## src/rtl/sq_cbrt_sum_pkg.sv

```systemverilog
// Shared definitions for the square-plus-cube-root block: FSM states and
// datapath widths.
package sq_cbrt_sum_pkg;

  localparam int unsigned OPER_W   = 8;
  localparam int unsigned RESULT_W = 16;
  localparam int unsigned MUL_ITER = 8;

  typedef enum logic [1:0] {
    IDLE   = 2'd0,
    LAUNCH = 2'd1,
    RUN    = 2'd2,
    SUM    = 2'd3
  } state_t;

endpackage

```

## src/rtl/cbrt.sv

```systemverilog
// Integer cube root of an 8-bit unsigned value, one result bit-group per cycle.
// busy_o rises the cycle after start_i and the root is valid once it falls.
module cbrt (
  input  logic       clk_i,
  input  logic       rst_i,
  input  logic [7:0] a_bi,
  input  logic       start_i,
  output logic       busy_o,
  output logic [7:0] y_bo
);

  logic [7:0]  x_r;
  logic [7:0]  y_r;
  logic [1:0]  step_r;
  logic        busy_r;
  logic [15:0] y2w;
  logic [15:0] term;
  logic [3:0]  shamt;
  logic        ge;

  // Digit recurrence over shifts 6, 3, 0: try y' = 2y+1 against the remainder.
  always_comb begin
    y2w   = '0;
    term  = '0;
    shamt = '0;
    ge    = 1'b0;
    case (step_r)
      2'd0:    shamt = 4'd6;
      2'd1:    shamt = 4'd3;
      default: shamt = 4'd0;
    endcase
    y2w  = {7'b0, y_r, 1'b0};
    term = ((y2w * (y2w + 16'd1)) * 16'd3 + 16'd1) << shamt;
    ge   = ({8'b0, x_r} >= term);
  end

  always_ff @(posedge clk_i or posedge rst_i) begin
    if (rst_i) begin
      x_r    <= '0;
      y_r    <= '0;
      step_r <= '0;
      busy_r <= 1'b0;
    end else if (!busy_r) begin
      if (start_i) begin
        x_r    <= a_bi;
        y_r    <= '0;
        step_r <= '0;
        busy_r <= 1'b1;
      end
    end else begin
      if (ge) begin
        x_r <= x_r - term[7:0];
        y_r <= y2w[7:0] + 8'd1;
      end else begin
        y_r <= y2w[7:0];
      end
      if (step_r == 2'd2) begin
        busy_r <= 1'b0;
      end else begin
        step_r <= step_r + 2'd1;
      end
    end
  end

  assign busy_o = busy_r;
  assign y_bo   = y_r;

endmodule

```

## src/rtl/mul_sa.sv

```systemverilog
// Shift-add 8x8 unsigned multiplier, one multiplier bit per cycle.
module mul_sa
  import sq_cbrt_sum_pkg::*;
(
  input  logic        clk_i,
  input  logic        rst_i,
  input  logic        start_i,
  input  logic [7:0]  a_bi,
  input  logic [7:0]  b_bi,
  output logic        busy_o,
  output logic [15:0] y_bo
);

  logic [15:0] acc_r;
  logic [15:0] mcand_r;
  logic [7:0]  mplier_r;
  logic [3:0]  cnt_r;

  // Bit 0 is folded into the load edge so all eight bits finish in eight edges.
  always_ff @(posedge clk_i or posedge rst_i) begin
    if (rst_i) begin
      acc_r    <= '0;
      mcand_r  <= '0;
      mplier_r <= '0;
      cnt_r    <= '0;
    end else if (start_i) begin
      acc_r    <= b_bi[0] ? {8'b0, a_bi} : '0;
      mcand_r  <= {7'b0, a_bi, 1'b0};
      mplier_r <= {1'b0, b_bi[7:1]};
      cnt_r    <= 4'(MUL_ITER - 1);
    end else if (cnt_r != '0) begin
      if (mplier_r[0]) begin
        acc_r <= acc_r + mcand_r;
      end
      mcand_r  <= {mcand_r[14:0], 1'b0};
      mplier_r <= {1'b0, mplier_r[7:1]};
      cnt_r    <= cnt_r - 4'd1;
    end
  end

  assign busy_o = (cnt_r != '0);
  assign y_bo   = acc_r;

endmodule

```

## src/rtl/sq_cbrt_sum.sv

```systemverilog
// y = a*a + floor(cbrt(b)): control FSM, operand registers and final adder
// around a shift-add squarer and the cube-root unit.
module sq_cbrt_sum #(
  parameter int unsigned DATA_W = 8
) (
  input  logic              clk_i,
  input  logic              rst_i,
  input  logic              start_i,
  input  logic [DATA_W-1:0] a_bi,
  input  logic [DATA_W-1:0] b_bi,
  output logic [1:0]        busy_o,
  output logic [15:0]       y_bo
);
  import sq_cbrt_sum_pkg::*;

  state_t              state_r;
  logic [DATA_W-1:0]   a_r;
  logic [DATA_W-1:0]   b_r;
  logic                first_run_r;
  logic [RESULT_W-1:0] y_r;
  logic                launch;
  logic                mul_busy;
  logic [15:0]         square;
  logic                cbrt_busy;
  logic [7:0]          root;

  assign launch = (state_r == LAUNCH);

  mul_sa u_mul (
    .clk_i   (clk_i),
    .rst_i   (rst_i),
    .start_i (launch),
    .a_bi    (a_r),
    .b_bi    (a_r),
    .busy_o  (mul_busy),
    .y_bo    (square)
  );

  cbrt u_cbrt (
    .clk_i   (clk_i),
    .rst_i   (rst_i),
    .a_bi    (b_r),
    .start_i (launch),
    .busy_o  (cbrt_busy),
    .y_bo    (root)
  );

  // cbrt busy lags its start pulse, so the first RUN cycle must not trust it.
  always_ff @(posedge clk_i or posedge rst_i) begin
    if (rst_i) begin
      state_r     <= IDLE;
      a_r         <= '0;
      b_r         <= '0;
      first_run_r <= 1'b0;
      y_r         <= '0;
    end else begin
      case (state_r)
        IDLE: begin
          if (start_i) begin
            a_r     <= a_bi;
            b_r     <= b_bi;
            state_r <= LAUNCH;
          end
        end
        LAUNCH: begin
          first_run_r <= 1'b1;
          state_r     <= RUN;
        end
        RUN: begin
          first_run_r <= 1'b0;
          if (!first_run_r && !mul_busy && !cbrt_busy) begin
            state_r <= SUM;
          end
        end
        default: begin
          y_r     <= square + {8'b0, root};
          state_r <= IDLE;
        end
      endcase
    end
  end

  assign busy_o = {1'b0, (state_r != IDLE)};
  assign y_bo   = y_r;

endmodule

```

## config.mk

```make
export PLATFORM = asap7
export DESIGN_NAME = sq_cbrt_sum
export DESIGN_NICKNAME = d
export VERILOG_FILES = /design/src/rtl/sq_cbrt_sum_pkg.sv /design/src/rtl/cbrt.sv /design/src/rtl/mul_sa.sv /design/src/rtl/sq_cbrt_sum.sv
export SDC_FILE = /design/constraint.sdc
export NUM_CORES = 1
export LEC_CHECK = 0
export ABC_AREA = 1
export ABC_CLOCK_PERIOD_IN_PS = 1560
export BUFFER_PORTS_ARGS = -buffer_cell BUFx2_ASAP7_75t_R
export CAP_MARGIN = 20
export CORE_MARGIN = 1
export CORE_UTILIZATION = 28
export CORNER = WC
export DETAILED_ROUTE_END_ITERATION = 8
export GPL_ROUTABILITY_DRIVEN = 0
export PLACE_DENSITY = 0.45
export SYNTH_ARGS = -nofsm -noshare
export SYNTH_HDL_FRONTEND = slang
export SYNTH_SLANG_ARGS = --single-unit
```

## constraint.sdc

```tcl
# times in ps, capacitances in fF
create_clock -name clk_i -period 1560 [get_ports clk_i]
set_input_delay 78 -clock clk_i [delete_from_list [all_inputs] [get_ports clk_i]]
set_output_delay 78 -clock clk_i [all_outputs]
set_load 0.5 [all_outputs]
```

; Yosys cells after proc, flatten, opt, wreduce, memory -nomap -nowiden
; Index checks and enable logic that the tools add are counted.
[op_classes]
n_reduce_logical = 19
n_mul = 2
add_sub_neg = 8
mux = 27
magnitude_cmp = 1
eq_ne = 8
shift = 1
[ops]
columns = op, count
row1 = $mux 16, 5
row2 = $mux 8, 9
row3 = $add 16x1->16 const B, 1
row4 = $add 16x16->16, 1
row5 = $add 16x8->16, 1
row6 = $ge 8x16->1, 1
row7 = $mul 8x16->15, 1
row8 = $shl 16x3->16, 1
row9 = $mul 15x2->15 const B, 1
row10 = $add 9x1->10 const B, 1
row11 = $mux 2, 5
row12 = $reduce_and 2->1, 5
row13 = $reduce_bool 2->1, 5
row14 = $add 8x1->8 const B, 1
row15 = $mux 4, 2
row16 = $ne 2x2->1 const B, 4
row17 = $sub 8x8->8, 1
row18 = $pmux 2 s3, 1
row19 = $pmux 3 s2, 1
row20 = $eq 2x1->1 const B, 2
row21 = $eq 2x2->1 const B, 2
row22 = $logic_not 2->1, 2
row23 = $reduce_bool 4->1, 1
row24 = $sub 4x1->4 const B, 1
row25 = other kinds (6), 11
[word_totals]
regBits = 98

; Logic depth before layout (Yosys ltp)
; Gate-level depths: netlist (run 1).
[depth]
depth_word = 8
depth_mapped = 28
ltp_nobuf = 26

; By module
; A second synthesis (run 1) with hierarchy kept.
[unflattened]
cells_unflattened = 1188
hier_area_um2 = 145.129
[modules_own_cells]
columns = mod, cells_each, seq_area_each_um2, area_each_um2, instances
row1 = cbrt, 595, 7.203, 68.730, 1
row2 = mul_sa, 338, 15.921, 43.915, 1
row3 = sq_cbrt_sum, 255, 13.268, 32.484, 1

; Least setup slack after synthesis (run 1)
; OpenSTA, ideal clock, no wires.
[synth_timing]
path_kind = register -> register
start = reg u_cbrt.y_r[2] (netlist: u_cbrt.y_bo[2])
end = reg u_cbrt.x_r[0]
arrival_ps = 1259.0
synth_period_minus_slack_ps = 1295.9
setup_slack_ps = 264.1
path_stages_with_launch = 23
path_cell_list = DFFASRHQNx1 -> BUFx2 -> NOR2x1 -> XOR2x2 -> XOR2x2 -> FAx1 -> FAx1 -> FAx1 -> NAND2x1 -> INVx1 -> NOR2x1 -> OAI21x1 -> OAI21x1 -> OAI21x1 -> NAND2x1 -> OAI21x1 -> NAND2x1 -> OAI21x1 -> XNOR2x2 -> OAI21x1 -> AOI21x1 -> NAND2x1 -> NAND2x1
[synth_via]
elab_chain_len = 8
word_cells_on_any_way = 11
classes_between = add/sub: 3 / mul: 2 / order compare: 1 / eq/ne: 1 / shift: 1 / mux: 2 / reduce/logical: 1
[synth_lines]
columns = item, line
row1 = start: declaration, cbrt.sv:13  ; logic [7:0] y_r;
row2 = start signal: assignment, cbrt.sv:53  ; y_r <= y2w[7:0] + 8'd1;
row3 = start signal: assignment, cbrt.sv:55  ; y_r <= y2w[7:0];
row4 = $add 9x1->10, cbrt.sv:33  ; term = ((y2w * (y2w + 16'd1)) * 16'd3 + 16'd1) << shamt;
row5 = $mul 8x16->15 (*), cbrt.sv:33
row6 = $mul 15x2->15 (*), cbrt.sv:33
row7 = $add 16x1->16 (*), cbrt.sv:33
row8 = $shl 16x3->16 (*), cbrt.sv:33
row9 = $ge 8x16->1 / $sub 8x8->8 (equally long branches), "cbrt.sv:34, cbrt.sv:52"
row10 = $ne 2x2->1 (no source line) / $mux 8 (equally long branches), -
row11 = $reduce_and 2->1 (no source line) / $mux 8 (equally long branches), -
row12 = end signal: assignment, cbrt.sv:45  ; x_r <= a_bi;
row13 = end signal: assignment, cbrt.sv:52  ; x_r <= x_r - term[7:0];
row14 = end: declaration, cbrt.sv:12  ; logic [7:0] x_r;
; Mark *: on every way between the ends. The rest lies on a longest branch, timed or not. The select of a mux whose other input is x is not followed.
; A chain may end at the register's enable or synchronous reset.

; Worst setup path in the final report (run 1)
[layout_timing]
start = reg u_cbrt.y_r[3] (netlist: u_cbrt.y_bo[3])
end = reg u_cbrt.x_r[1]
; Same word-level chain as after synthesis.

==> run_results.csv, run 1 <==
group,metric,value,unit
synth,ys_async_sr_fraction,100,%
clocking,cts_num_sinks,96,
setup_path,cp-endpoint,"u_cbrt.x_r[1]",
routing,routed_wl,2.55,mm
setup_path,startpoint_type,"flop",
clocking,cts_buffer_depth,2,
power,p_leak,1.46,uW
clocking,ctsResizeCount,0,
clocking,cts_tree,"done",
cells_and_area,diodes,0,
floorplanning,std_cell_rows,79,
synth,ys_seq_elements,96,
synth,ys_warn_count,1,
floorplanning,dieArea,554,sq um
setup_path,r2r_setup_slack,179,ps
placed_design,dp.cells,1309,
sta,finalSetupViolCount,0,
setup_path,worstSetupEndpointType,"flop",
routing,via_per_inst,6.49,
placed_design,io_buffer_count,35,
synth,avgSynthCellArea,0.124,sq um
setup_path,crit_slowest_cell,"FAx1",
clocking,clk_latency,79,ps
routing,ant_nets,0,
routing,vias,8596,
setup_path,path_class,"reg -> reg",
cells_and_area,final_nets,1219,
sta,max_freq,724,MHz
min_path,hp-class,"in -> reg",
power,worst_ir_drop_vdd,1020,uV
sta,hold_viol,0,
synth,ys_types,39,
routing,drtIter0Drc,117,
clocking,ctsRootBufferMaster,"BUFx8",
sta,fin_tns_setup,0,ps
power,power_density,3730,mW/mm^2
sta,fin_skew,5.05,ps
floorplanning,core,458,sq um
global_route,grt_pass1_vias,8106,
global_route,grt_usage,5.71,%
synth,yosysSeqAreaShare,28.0,%
clocking,htree_levels,3,
sta,slew-limit-headroom,30.6,%
clocking,postCtsHoldBufs,0,
sta,slew_violations,0,
routing,drc_errors,0,
cells_and_area,layout_commonest_cell,"INVx1",
cells_and_area,area_delta_synth_final,8.87,%
synth,netlist_area,130,sq um
clocking,numCtsBuffers,9,
routing,drt-wirelength-per-cell,1.93,um
floorplanning,start_util,28.3,%
cells_and_area,final_cell_mix,"INVx1, NOR2x1, DFFASRHQNx1, TIEHIx1, NAND2x1",
setup_path,cp-startpoint,"u_cbrt.y_bo[3]",
setup_path,cpPeakStageDelay,158,ps
setup_path,cp_common_cell,"OAI21x1",
setup_path,worstPathMaxFanout,8,
setup_path,r2r-end,"u_cbrt.x_r[1]",
floorplanning,die_h,23.5,um
global_route,grt-ovfl-total,0,
sta,rsz0062_at_grt,"no",
synth,syn_inst,1048,
sta,holdWs,26.7,ps
floorplanning,die_w,23.5,um
placed_design,hpwl,2.08,mm
clocking,path_clk_slew,27,ps
outcome,status,"finished clean",
power,total_power,527,uW
setup_path,required,1607,ps
cells_and_area,drive_gt1_share,17.7,%
setup_path,r2r_start,"u_cbrt.y_bo[3]",
sta,min_period,1381,ps
cells_and_area,final_cells,1325,
synth,synthFlopType,"DFFASRHQNx1",
setup_path,critPathArrivalTime,1429,ps
setup_path,r2r_cells,25,
floorplanning,io_pins,37,
global_route,grt_max_degree,61,
routing,drt_first_pass_iters,4,
clocking,post-cts-setup-buffer-count,0,
global_route,grt_pass1_wl,4.17,mm
job,cap_violations,0,
sta,tightest_slew,222,ps
sta,finalCritPeriodShare,88.6,%
## Yosys cell counts (4+ instances only)
library cell  number  area (sq um)
FAx1              38          7.76
AO221x1           12          1.75
NOR2x2             4         0.583
AOI22x1            7          1.02
AOI21x1           70          8.16
XOR2x2            50          8.02
NAND2x1           89          7.79
NOR3x1             4         0.642
OA21x2            20          2.04
OAI21x1           83          9.68
INVx1            179          7.83
NOR2x1           121          10.6
AO22x1            13          1.71
OR3x1             14          1.22
AND3x1            31          2.71
AND2x2            31          2.71
XNOR2x2           15          2.41
NAND3x1           13          2.08
INVx2              5         0.292
AO32x1            14          1.63
BUFx2             37          2.70
DFFASRHQNx1       96          36.4
BUFx6f             6         0.875
AO21x1            74          6.47
## worst min-delay path by stage
stage / from / to / slack [ps] / cells after the start
2_1_floorplan: y_bo[14] / y_bo[14] / 79 / 1
3_3_place_gp: y_bo[12] / y_bo[12] / 82 / 1
3_5_place_dp: y_bo[11] / y_bo[11] / 83 / 1
4_1_cts: a_bi[2] / a_r[2] / 24 / 2
5_1_grt: a_bi[2] / a_r[2] / 22 / 2
6_report: a_bi[2] / a_r[2] / 27 / 2
## through the flow
stage	utilization (%)	cell area (sq um)	worst slack, ps
finish	30.8	141	179
global route	30.8	141	90.5
CTS	30.8	141	156
detailed placement	30.3	139	159
global placement	30.3	139	164
floorplan	-	134	264
## power by group
group,leakage [uW],internal (uW),switching [uW],total (uW)
registers,0.202,84.0,22.0,106
logic,1.21,156,220,377
clock network,0.0486,24.5,19.2,43.7
total,1.46,264,262,527
## sequential cells by signal, summed over array words and instances (netlist names)
name and count:
state_r 2, first_run_r 1, u_cbrt.x_r 8, u_cbrt.y_bo 8, u_mul.mplier_r 7, u_mul.y_bo 16
u_mul.mcand_r 15, u_cbrt.step_r 2, y_bo 16, a_r 8, b_r 8, u_mul.cnt_r 4
u_cbrt.busy_o 1
## routing by layer
| metal | track usage [%] | vias to the layer above | routed length [um] |
|---|---|---|---|
| M1 | - | 3410 | - |
| M7 | 0 | - | 0 |
| M6 | 0 | 0 | 0 |
| M4 | 0.904 | 31 | 94 |
| M5 | 0.958 | 0 | 34 |
| M2 | 14.3 | 4942 | 1150 |
| M3 | 11.6 | 213 | 1270 |
## critical path, delay by kind of cell, from the launching register on
kind	cells	cell delay (ps)
compound gates	9	383
fa+ha+maj	4	328
buf+inv	5	222
simple gates	5	184
flops	1	128
xor+xnor	2	98
## final cells by class
cell class	count	area, sq um
Sequential cell	96	36.4
Timing Repair Buffer	53	3.88
Clock inverter	1	0.0875
Tap cell	158	4.61
Multi-Input combinational cell	719	81.2
Inverter	186	8.35
Clock buffer	15	2.52
Fill cell	2268	317
Tie cell	97	4.24
## logic make-up after synthesis
kind of cell / count (synthesis) / share of synthesized area (%)
xor gates and xnor gates: 66 / 8.17
DFF: 96 / 28.0
adders and majority gates: 41 / 6.28
AOI/OAI and AO/OA: 298 / 25.6
and+or+nand+nor: 314 / 22.6
buffers and inverters: 231 / 9.31
other: 2 / 0.0674
No activity file was read; power rests on OpenSTA's default activity.
==> run 2, diff against run 1 <==
--- a/config.mk
+++ b/config.mk
@@ -5,7 +5,6 @@
 export SDC_FILE = /design/constraint.sdc
 export NUM_CORES = 1
 export LEC_CHECK = 0
-export ABC_AREA = 1
 export ABC_CLOCK_PERIOD_IN_PS = 1560
 export BUFFER_PORTS_ARGS = -buffer_cell BUFx2_ASAP7_75t_R
 export CAP_MARGIN = 20
==> run_results.csv, run 2 <==
group,metric,value,unit
sta,tightest_slew,232,ps
floorplanning,die_h,22.6,um
synth,netlist_area,119,sq um
synth,yosysSeqAreaShare,30.5,%
routing,routed_wl,2.31,mm
floorplanning,io_pins,37,
synth,ys_seq_elements,96,
sta,rsz0062_at_grt,"no",
placed_design,io_buffer_count,35,
synth,ys_warn_count,1,
clocking,cts_buffer_depth,2,
setup_path,r2r_setup_slack,121,ps
sta,slew_violations,0,
floorplanning,die_w,22.6,um
synth,yosys.area_share.xor_xnor,11.2,%
floorplanning,core,422,sq um
floorplanning,start_util,28.2,%
setup_path,required,1629,ps
synth,ys_async_sr_fraction,100,%
setup_path,worstSetupEndpointType,"flop",
sta,fin_skew,7.77,ps
synth,synth_largest_area_cell,"DFFASRHQNx1",
synth,synth_area_leaders,"DFFASRHQNx1, XNOR2x2, FAx1, AO21x1, OA21x2",
synth,synth_most_common_cell,"INVx1",
synth,synth_commonest_cells,"INVx1, DFFASRHQNx1, AO21x1, NAND2x1, BUFx2",
routing,vias,7699,
setup_path,cp-startpoint,"u_cbrt.y_bo[5]",
setup_path,path_class,"reg -> reg",
synth,avgSynthCellArea,0.135,sq um
cells_and_area,fillers,2055,
sta,hold_viol,0,
synth,yosys.area_share.simple,19.6,%
synth,synthFlopType,"DFFASRHQNx1",
setup_path,cp-endpoint,"u_cbrt.x_r[1]",
power,p_leak,1.31,uW
routing,drtIter0Drc,169,
global_route,grt_usage,5.75,%
setup_path,worstPathMaxFanout,12,
routing,ant_nets,0,
floorplanning,dieArea,512,sq um
sta,finalSetupViolCount,0,
cells_and_area,final_cells,1154,
placed_design,dpl_cell_area,126,sq um
clocking,cts_tree,"done",
sta,max_freq,695,MHz
global_route,grt_max_degree,62,
routing,via_per_inst,6.67,
synth,synth_comb_area_leader,"compound AO/OA/AOI/OAI gates",
sta,slew-limit-headroom,27.6,%
clocking,numCtsBuffers,9,
global_route,grt_pass1_wl,3.78,mm
global_route,grt_pass1_vias,7266,
cells_and_area,final_nets,1054,
routing,drc_errors,0,
sta,finalCritPeriodShare,92.3,%
clocking,ctsRootBufferMaster,"BUFx4",
placed_design,hpwl,1.75,mm
placed_design,dp.cells,1122,
clocking,cts_num_sinks,96,
synth,syn_inst,884,
setup_path,r2r_cells,19,
synth,synth_top_area_share,30.5,%
clocking,htree_levels,3,
outcome,status,"finished clean",
clocking,path_clk_slew,43,ps
routing,drt-wirelength-per-cell,2.00,um
cells_and_area,stdcell_area,129,sq um
clocking,ctsResizeCount,0,
cells_and_area,final_cell_mix,"INVx1, DFFASRHQNx1, TIEHIx1",
min_path,hp-class,"in -> async",
setup_path,r2r_start,"u_cbrt.y_bo[5]",
synth,synth_adder_area_share,10.6,%
power,worst_ir_drop_vdd,1020,uV
job,cap_violations,0,
clocking,clk_latency,101,ps
clocking,postCtsHoldBufs,11,
setup_path,critPathArrivalTime,1508,ps
cells_and_area,diodes,0,
synth,ys_types,46,
sta,min_period,1439,ps
setup_path,r2r-end,"u_cbrt.x_r[1]",
floorplanning,std_cell_rows,76,
power,power_density,3670,mW/mm^2
setup_path,startpoint_type,"flop",
global_route,grt-ovfl-total,0,
routing,drt_first_pass_iters,3,
synth,synth_compound_area_share,19.8,%
cells_and_area,drive_gt1_share,34.3,%
clocking,post-cts-setup-buffer-count,0,
cells_and_area,area_delta_synth_final,8.46,%
sta,fin_tns_setup,0,ps
-- run 2: cell types whose count changed after synthesis, sizes merged, moves of 19 or more --
cell,change
OAI21,-58
MAJ,+34
NAND2,-36
AOI21,-55
INV,-84
NOR2,-75
OR3,+28
XOR2,-28
XNOR2,+44
OA21,+30
OA211,+19
-- run 2: routing by layer --
metal / share of wire, % / routed length [um] / track usage, % / vias up
M3: 49 / 1140 / 11.5 / 167
M1: - / - / - / 2951
M2: 46 / 1050 / 14.0 / 4546
M6: 0 / 0 / 0 / 0
M5: 2.0 / 47 / 1.56 / 0
M4: 2.9 / 67 / 0.929 / 35
M7: 0 / 0 / 0 / -
-- run 2: cell type report --
cell class | count | area, sq um | share of cell area (%)
multi-input cells | 622 | 72.9 | 56.3
flip-flops and latches | 96 | 36.4 | 28.1
repair buffers | 69 | 5.07 | 3.92
inverters | 102 | 4.62 | 3.57
well taps | 152 | 4.43 | 3.43
tie cells | 97 | 4.24 | 3.28
clock buffers | 12 | 1.40 | 1.08
clock inverters | 4 | 0.306 | 0.237
-- run 2: cells by family after synthesis --
kind of cell / count (synthesis)
fa+ha+maj: 75
buf+inv: 164
other cells: 2
xor+xnor: 82
flops: 96
simple gates: 254
compound gates: 211
-- run 2: worst min path at each step --
stage,endpoint,startpoint,cells past startpoint
finish,b_r[6],rst_i,2
global route,a_r[3],a_bi[3],3
detailed placement,u_mul.y_bo[0],u_mul.y_bo[0],1
CTS,b_r[3],b_bi[3],2
global placement,u_mul.y_bo[0],u_mul.y_bo[0],1
floorplan,u_mul.y_bo[0],u_mul.y_bo[0],1
-- run 2: critical path: stages, from the launching register on --
cell	delay (ps)
DFFASRHQNx1	167
NOR2x2	58
FAx1	74
INVx1	29
FAx1	102
FAx1	123
FAx1	184
XNOR2x1	71
OR3x1	51
OA211x2	76
AND3x1	40
OR4x1	56
OR3x1	52
XNOR2x1	40
OA31x2	41
OAI21x1	21
AND5x2	67
OA22x2	87
NOR2x2	34
AOI21x1	22
-- run 2: power by group --
part / switching [uW] / internal [uW]
combinational: 153 / 162
clock: 19.9 / 13.7
sequential: 30.9 / 93.8
total: 204 / 269
-- run 2: metrics by stage --
stage / power (uW) / hold slack [ps] / utilization [%] / worst slack [ps]
CTS: 480 / 0.0303 / 30.5 / 109
detailed placement: 446 / 90.8 / 30.0 / 114
finish: 475 / 19.3 / 30.6 / 121
global route: 500 / 18.5 / 30.6 / 48.2
global placement: 445 / 89.7 / 30.0 / 122
floorplan: 422 / 86.3 / - / 204
